--- src/rtl/snax_dimc_stream_upsizer.sv ---
// Narrow-to-wide stream packer that feeds a DIMC stream2acc port.
// It gathers Ratio narrow beats (or fewer when a last beat arrives early) into one zero-padded wide word.
module snax_dimc_stream_upsizer #(
  parameter int unsigned NarrowDataWidth = 64,
  parameter int unsigned WideDataWidth   = 512,
  localparam int unsigned Ratio          = WideDataWidth / NarrowDataWidth,
  localparam int unsigned LaneIdxWidth   = (Ratio > 1) ? $clog2(Ratio) : 1
) (
  input  logic                       clk_i,
  input  logic                       rst_i,
  input  logic [NarrowDataWidth-1:0] narrow_data_i,
  input  logic                       narrow_valid_i,
  input  logic                       narrow_last_i,
  output logic                       narrow_ready_o,
  input  logic                       clear_i,
  output logic [WideDataWidth-1:0]   stream2acc_data_o,
  output logic                       stream2acc_valid_o,
  input  logic                       stream2acc_ready_i,
  output logic                       stream2acc_last_o,
  output logic [15:0]                word_cnt_o
);

  localparam logic [LaneIdxWidth-1:0] LastLane = LaneIdxWidth'(Ratio - 1);

  // Handshakes on both sides are valid/ready: a transfer happens on a rising
  // clk_i edge where valid and ready are both high; valid never waits on ready,
  // and clear_i cancels any transfer that would otherwise happen in its cycle.

  logic [LaneIdxWidth-1:0]  lane_idx_q, lane_idx_d;
  logic [WideDataWidth-1:0] pack_q, pack_d;
  logic [WideDataWidth-1:0] out_data_q, out_data_d;
  logic                     out_valid_q, out_valid_d;
  logic                     out_last_q, out_last_d;
  logic [15:0]              word_cnt_q, word_cnt_d;

  logic                     accept;
  logic                     complete;
  logic                     handshake;
  logic [WideDataWidth-1:0] merged;

  // The ready path is kept off narrow_valid_i/narrow_last_i on purpose.
  assign narrow_ready_o = !out_valid_q || stream2acc_ready_i;

  assign accept    = narrow_valid_i && narrow_ready_o && !clear_i;
  assign complete  = accept && ((lane_idx_q == LastLane) || narrow_last_i);
  assign handshake = out_valid_q && stream2acc_ready_i && !clear_i;

  // Lanes above the current index are always zero in pack_q, which gives the zero padding on early flush.
  always_comb begin
    merged = pack_q;
    for (int k = 0; k < Ratio; k++) begin
      if (lane_idx_q == LaneIdxWidth'(k)) begin
        merged[k*NarrowDataWidth +: NarrowDataWidth] = narrow_data_i;
      end
    end
  end

  always_comb begin
    lane_idx_d  = lane_idx_q;
    pack_d      = pack_q;
    out_data_d  = out_data_q;
    out_valid_d = out_valid_q;
    out_last_d  = out_last_q;
    word_cnt_d  = word_cnt_q;

    if (clear_i) begin
      lane_idx_d  = '0;
      pack_d      = '0;
      out_data_d  = '0;
      out_valid_d = 1'b0;
      out_last_d  = 1'b0;
      word_cnt_d  = '0;
    end else begin
      if (handshake) begin
        out_valid_d = 1'b0;
        word_cnt_d  = word_cnt_q + 16'd1;
      end
      if (accept) begin
        if (complete) begin
          // A completion in the handshake cycle reloads the output, keeping valid high.
          out_data_d  = merged;
          out_last_d  = narrow_last_i;
          out_valid_d = 1'b1;
          lane_idx_d  = '0;
          pack_d      = '0;
        end else begin
          pack_d     = merged;
          lane_idx_d = lane_idx_q + LaneIdxWidth'(1);
        end
      end
    end
  end

  always_ff @(posedge clk_i or posedge rst_i) begin
    if (rst_i) begin
      lane_idx_q  <= '0;
      pack_q      <= '0;
      out_data_q  <= '0;
      out_valid_q <= 1'b0;
      out_last_q  <= 1'b0;
      word_cnt_q  <= '0;
    end else begin
      lane_idx_q  <= lane_idx_d;
      pack_q      <= pack_d;
      out_data_q  <= out_data_d;
      out_valid_q <= out_valid_d;
      out_last_q  <= out_last_d;
      word_cnt_q  <= word_cnt_d;
    end
  end

  assign stream2acc_data_o  = out_data_q;
  assign stream2acc_valid_o = out_valid_q;
  assign stream2acc_last_o  = out_last_q;
  assign word_cnt_o         = word_cnt_q;

endmodule

--- config.mk ---
export PLATFORM = ihp-sg13g2
export DESIGN_NAME = snax_dimc_stream_upsizer
export DESIGN_NICKNAME = d
export VERILOG_FILES = /design/src/rtl/snax_dimc_stream_upsizer.sv
export SDC_FILE = /design/constraint.sdc
export NUM_CORES = 2
export LEC_CHECK = 0
export ABC_AREA = 1
export BUFFER_PORTS_ARGS = -buffer_cell sg13g2_buf_2
export CORE_UTILIZATION = 52
export DETAILED_ROUTE_END_ITERATION = 8
export PLACE_DENSITY = 0.8
export SLEW_MARGIN = 20
export SYNTH_ARGS = -nofsm -noshare
export SYNTH_HDL_FRONTEND = slang
export SYNTH_SLANG_ARGS = --single-unit
--- constraint.sdc ---
create_clock -name clk_i -period 20.6 [get_ports clk_i]
set_input_delay 2.06 -clock clk_i [delete_from_list [all_inputs] [get_ports clk_i]]
set_output_delay 2.06 -clock clk_i [all_outputs]
set_load 0.1 [all_outputs]
--- ihp-sg13g2_excerpts/config.mk ---
# From ihp-sg13g2/config.mk (excerpt)
# A value set with ?= is a default, which the design's own settings replace.
export DONT_USE_CELLS += \
sg13g2_lgcp_1 \
sg13g2_sighold \
sg13g2_slgcp_1 \
sg13g2_dfrbp_2
export IO_PLACER_V ?= Metal2
export IO_PLACER_H ?= Metal3
export CORE_MARGIN ?= 17.5
export PLACE_DENSITY ?= 0.65
export MIN_ROUTING_LAYER    ?= Metal2
export MAX_ROUTING_LAYER    ?= Metal5
--- ihp-sg13g2_excerpts/tech.lef ---
# From ihp-sg13g2/lef/sg13g2_tech.lef (excerpt)
LAYER Metal1
  TYPE ROUTING ;
  DIRECTION HORIZONTAL ;
  PITCH 0.42 ;
  WIDTH 0.16 ;
END Metal1
LAYER Metal2
  TYPE ROUTING ;
  DIRECTION VERTICAL ;
  PITCH 0.48 ;
  WIDTH 0.20 ;
END Metal2
LAYER Metal3
  TYPE ROUTING ;
  DIRECTION HORIZONTAL ;
  PITCH 0.42 ;
  WIDTH 0.20 ;
END Metal3
LAYER Metal4
  TYPE ROUTING ;
  DIRECTION VERTICAL ;
  PITCH 0.48 ;
  WIDTH 0.20 ;
END Metal4
LAYER Metal5
  TYPE ROUTING ;
  DIRECTION HORIZONTAL ;
  PITCH 0.42 ;
  WIDTH 0.20 ;
END Metal5
# From ihp-sg13g2/lef/sg13g2_stdcell.lef (excerpt)
SITE CoreSite
  CLASS CORE ;
  SIZE 0.48 BY 3.78 ;
END CoreSite
--- ihp-sg13g2_excerpts/setRC.tcl ---
# From ihp-sg13g2/setRC.tcl (excerpt)
# Resistance in kohm and capacitance in pF, per um of wire. Final timing uses extracted values instead.
set_layer_rc -layer Metal2 -resistance 2.53519E-03 -capacitance 1.69121E-04
set_layer_rc -layer Metal3 -resistance 1.54329E-03 -capacitance 1.82832E-04
set_layer_rc -layer Metal4 -resistance 6.31424E-04 -capacitance 1.66454E-04
set_layer_rc -layer Metal5 -resistance 6.84051E-04 -capacitance 8.57431E-05
set_wire_rc -signal -resistance 2.07259E-03 -capacitance 1.73072E-04
set_wire_rc -clock -resistance 2.48603E-03 -capacitance 1.44812E-04
--- ihp-sg13g2_excerpts/cells.lib ---
/* Excerpt of the cell library that the flow read, with its values unchanged. It holds, for a
   selection of cell families, the type with the most total area after synthesis. It also covers
   part of the worst setup path after synthesis. Delay tables are given for some arcs of that path.
   Everything else is left out. */
/* ihp-sg13g2/lib/sg13g2_stdcell_typ_1p20V_25C.lib */
library (sg13g2_stdcell_typ_1p20V_25C) {
  delay_model : table_lookup;
  capacitive_load_unit (1,pf);
  leakage_power_unit : "1pW";
  time_unit : "1ns";
  voltage_unit : "1V";
  nom_temperature : 25;
  nom_voltage : 1.2;
  operating_conditions (sg13g2_stdcell_typ_1p20V_25C) {
    process : 1;
    temperature : 25;
    voltage : 1.2;
  }
  lu_table_template (TIMING_DELAY_7x7ds1) {
    variable_1 : input_net_transition;
    variable_2 : total_output_net_capacitance;
  }
  cell (sg13g2_dfrbpq_1) {
    area : 48.9888;
    cell_leakage_power : 510.516;
    pin (Q) {
      direction : "output";
      function : "IQ";
      max_capacitance : 0.3;
    }
    pin (CLK) {
      direction : "input";
      capacitance : 0.00276968;
      rise_capacitance : 0.00296935;
      fall_capacitance : 0.00253673;
    }
    pin (D) {
      direction : "input";
      capacitance : 0.00141962;
      rise_capacitance : 0.00140953;
      fall_capacitance : 0.00142972;
    }
    pin (RESET_B) {
      direction : "input";
      capacitance : 0.00508666;
      rise_capacitance : 0.00509659;
      fall_capacitance : 0.00507838;
    }
    ff (IQ,IQN) {
      clear : "RESET_B'";
      clocked_on : "CLK";
      next_state : "D";
    }
  }
  cell (sg13g2_mux2_1) {
    area : 18.144;
    cell_leakage_power : 246.339;
    pin (X) {
      direction : "output";
      function : "(!S*A0)+(S*A1)";
      max_capacitance : 0.3;
    }
    pin (A0) {
      direction : "input";
      capacitance : 0.00278055;
      rise_capacitance : 0.00282301;
      fall_capacitance : 0.00273808;
    }
    pin (A1) {
      direction : "input";
      capacitance : 0.00288461;
      rise_capacitance : 0.0029269;
      fall_capacitance : 0.00284232;
    }
    pin (S) {
      direction : "input";
      capacitance : 0.00505031;
      rise_capacitance : 0.00509659;
      fall_capacitance : 0.00500403;
    }
  }
  cell (sg13g2_nand2b_2) {
    area : 14.5152;
    pin (Y) {
      direction : "output";
      function : "!(!A_N*B)";
      max_capacitance : 0.6;
      timing () {
        related_pin : "A_N";
        timing_sense : positive_unate;
        timing_type : combinational;
        cell_fall (TIMING_DELAY_7x7ds1) {
          index_1 ("0.0186, 0.0966, 0.174, 0.3294, 0.6408, 1.263, 2.5074");
          index_2 ("0.001, 0.0468, 0.078, 0.1296, 0.216, 0.36, 0.6");
          values ( \
            "0.0842136, 0.188233, 0.254974, 0.364938, 0.548765, 0.855287, 1.36588", \
            "0.122387, 0.226631, 0.293458, 0.40356, 0.587554, 0.894106, 1.40512", \
            "0.148539, 0.254066, 0.320917, 0.431082, 0.615266, 0.92166, 1.43262", \
            "0.18721, 0.295218, 0.362141, 0.472347, 0.656424, 0.963047, 1.47398", \
            "0.240283, 0.354225, 0.421262, 0.53126, 0.715459, 1.02227, 1.53309", \
            "0.305728, 0.43165, 0.497936, 0.608675, 0.79228, 1.09934, 1.60973", \
            "0.386684, 0.53154, 0.601177, 0.71073, 0.894434, 1.20021, 1.71059" \
          );
        }
      }
    }
    pin (A_N) {
      direction : "input";
      capacitance : 0.00219968;
      rise_capacitance : 0.00223209;
      fall_capacitance : 0.00216728;
    }
    pin (B) {
      direction : "input";
      capacitance : 0.00561566;
      rise_capacitance : 0.00570838;
      fall_capacitance : 0.00552294;
    }
  }
  cell (sg13g2_o21ai_1) {
    area : 9.072;
    cell_leakage_power : 126.64;
    pin (Y) {
      direction : "output";
      function : "!((A1+A2)*B1)";
      max_capacitance : 0.3;
    }
    pin (A1) {
      direction : "input";
      capacitance : 0.00337155;
      rise_capacitance : 0.00346418;
      fall_capacitance : 0.00327892;
    }
    pin (A2) {
      direction : "input";
      capacitance : 0.0033406;
      rise_capacitance : 0.00352754;
      fall_capacitance : 0.00315366;
    }
    pin (B1) {
      direction : "input";
      capacitance : 0.00320963;
      rise_capacitance : 0.00329962;
      fall_capacitance : 0.00311964;
    }
  }
}
---- The excerpt's cells in the synthesized netlist ----
cells by type
  cell type         count  total area (um2)
  dfrbpq_1          1,045  51,193.3
  o21ai_1           1,033  9,371.4
  mux2_1            512    9,289.7
  nand2b_2          2      29.0
  other types (21)  2,066  17,850.1
  total             4,658  87,733.5

---- Worst setup path after synthesis, arc by arc ----
No wires, ideal clock.
start of the path
  kind .................................... in2out
  input arrival ........................... 2.0600 ns
arcs
  cell type  timing arc  edges         input transition (ns)  output load (pF)  cell delay (ns)
  nand2b_2   A_N -> Y    fall -> fall  0.0000                 0.1058            0.3051
end of the path
  data arrival time ....................... 2.3651 ns
  required time ........................... 18.5400 ns
  path slack .............................. 16.1749 ns

==> metrics <==
DR vias/cell 6.64; Max-Cap Viols 0; Fill cells 7893; hold depth 2; DRC violations left 0; Worst-Skew Late Latency 0.42 ns; H-tree depth 5; Critical Path Fanout Max 3; commonest cells in the synthesized netlist dfrbpq_1 (1045), o21ai_1 (1033), inv_1 (591); RR Endpoint stream2acc_data_o[126]; power per cell area 53.6 nW/um2; Seq/Total Area, Yosys 58.4%; static leakage 4.95 uW; CP Capture Type output port; GR Overflow Total 0; most frequent cell after synthesis dfrbpq_1; critical path startpoint category primary input; placed cell area 92500 um2; WL per Instance 35.1 um; Crit path largest cell delay 0.21 ns; Die W ~450 um; initial antenna violation count 0; post-CTS resize count 0; Period Utilization, post-route 21.9%; Yosys reg bits 1045; Root Driver buf_16; share of the synthesized area in the top cell type 58.4%; Slew HR between 70% and 80%; synthesized area 87700 um2; Via Count 38200; Initial Util 52.4%; dpl ws 15.84 ns; Slew Viols, Final 0; first-pass GRT wire length just under 300000 um; Synth warnings 1; CP arrival 2.45 ns; ANT cells 0; Post-DRT Antenna Nets 0; CP max stage cell buf_2; CTS tree built; # hold bufs at CTS 0; post-route design area 101000 um2; worst slew pin tran 0.718 ns; Yosys cell types 25; postcts setup bufs 0; predominant post-synthesis flop cell dfrbpq_1; largest net degree at the start of global routing 17; max-fanout violation count 1; Core ar. 168000 um2; DP HPWL 156000 um; worst reg2reg path depth 14; Synth Net Count 4728; failing checks fanout limit; RSZ-0062 raised after global routing false; HP Class flip-flop to flip-flop; TritonRoute pass-1 iters 6; CP dominant cell by count buf_2; status complete, but fails checks; Global Route Usage Sum around 13%; top post-synthesis cells by area dfrbpq_1 (58%), o21ai_1 (11%), mux2_1 (11%); P&R area growth vs syn 14.9%; Critical R2R Launch lane_idx_q[2]; Required @ worst endpoint 18.54 ns; standard-cell rows 108; Die Y 446 um; clk buf depth 4; CP cell instances buf_2, nand2b_2, buf_2; vias in the first global route 38000; # port buffers 600; Hold Vio Cnt, Final 0; multi-input logic area 27700 um2; routability cong. 0.556; Worst Hold End pack_q[141]; Routed Metal2 length 95800 um; VDD IR max 1.07 mV; Clock Skew about 0.023 ns; setup_tns 0 ns; Post-Route WL 202000 um; R2R setup slack 17.62 ns; CTS Sinks 1045; Metal4 routed WL 10200 um; minimum clock period roughly 4.5 ns; worst setup margin 16.09 ns; Tapcells 0; max frequency between 200 and 250 MHz; Setup CP Type primary input to output port; register area ~51000 um2; Mapped Cells 4658; share of cells above drive strength 1 13.9%; DIE AREA slightly below 200000 um2; Num CTS Buffers 180; Core Util, Final 60.2%; Avg Cell Area, Syn 18.8 um2; Yosys top cell by area dfrbpq_1; Detailed Route Iter0 Violations 2567; min-delay src pack_q[141]; Clock transition at path regs 0.02 ns; Final setup viols 0; # IOs approximately 600; Metal3 Routed Length 95300 um; Layout Nets 5810
[state kept, by name (all words and copies together), names as in the netlist]
name and flops:
stream2acc_data_o 512, lane_idx_q 3, pack_q 512, stream2acc_last_o 1, stream2acc_valid_o 1, word_cnt_o 16
[cells by family (layout without fill, tap and decap cells)]
kind of cell | count (synthesis) | in the layout | synth area share (%)
flip-flops | 1045 | 1045 | 58.4
AO/OA/AOI/OAI | 1551 | 1551 | 16.0
buffers and inverters | 963 | 2047 | 10.0
multiplexers | 512 | 512 | 10.6
AND/OR/NAND/NOR | 587 | 587 | 4.98
[worst max path at each step]
stage                       startpoint                endpoint  slack [ns]  depth (start not counted)
global route                     rst_i  stream2acc_data_o[310]       16.06                         12
finish              stream2acc_ready_i          narrow_ready_o       16.09                          3
detailed placement               rst_i   stream2acc_data_o[57]       15.84                         12
global placement                 rst_i  stream2acc_data_o[291]       15.94                         12
floorplan                        rst_i           lane_idx_q[0]        0.84                          1
CTS                 stream2acc_ready_i          narrow_ready_o       16.09                          3
[per-stage QoR]
| stage | hold slack, ns | total power (uW) | std cells |
|---|---|---|---|
| global placement | 0.282 | 3480 | 5558 |
| finish | 0.297 | 5400 | 5742 |
| detailed placement | 0.289 | 3490 | 5558 |
| CTS | 0.299 | 5390 | 5742 |
| floorplan | 0.278 | 3530 | 4658 |
| global route | 0.310 | 5510 | 5742 |
[report_power, final]
part | internal (uW) | switching [uW]
sequential | 2890 | 39.3
clock | 1300 | 628
combinational | 133 | 416
[worst max-delay path: cells and delay by family]
| family | cells | cell delay (ns) |
|---|---|---|
| buffers and inverters | 2 | 0.27 |
| AND/OR/NAND/NOR | 1 | 0.11 |
[final cells by class]
cell class,instances,share of cell area (%)
inverters,597,3.25
repair buffers,1266,10.2
multi-input cells,2650,27.5
flip-flops and latches,1045,50.8
clock buffers,184,8.26
[cell usage in the layout (no fill, tap or decap), drive strengths merged]
cell | netlist | layout
nand2 | 530 | 530
dfrbpq | 1045 | 1045
nand3 | 8 | 8
a21oi | 518 | 518
nor4 | 1 | 1
nand4 | 1 | 1
buf | 366 | 1450
inv | 597 | 597
nand2b | 2 | 2
o21ai | 1033 | 1033
nor3 | 12 | 12
mux2 | 512 | 512
and2 | 5 | 5
nor2b | 2 | 2
nor2 | 26 | 26
[routing by layer]
layer,part of all wire [%],GRT usage (%),vias to the layer above
Metal5,0.18,0.0172,-
Metal4,5.1,0.441,23
Metal3,47,21.5,1517
Metal2,47,29.5,18100
Metal1,-,-,18500
Note: power is estimated with default switching activity, not from simulation.
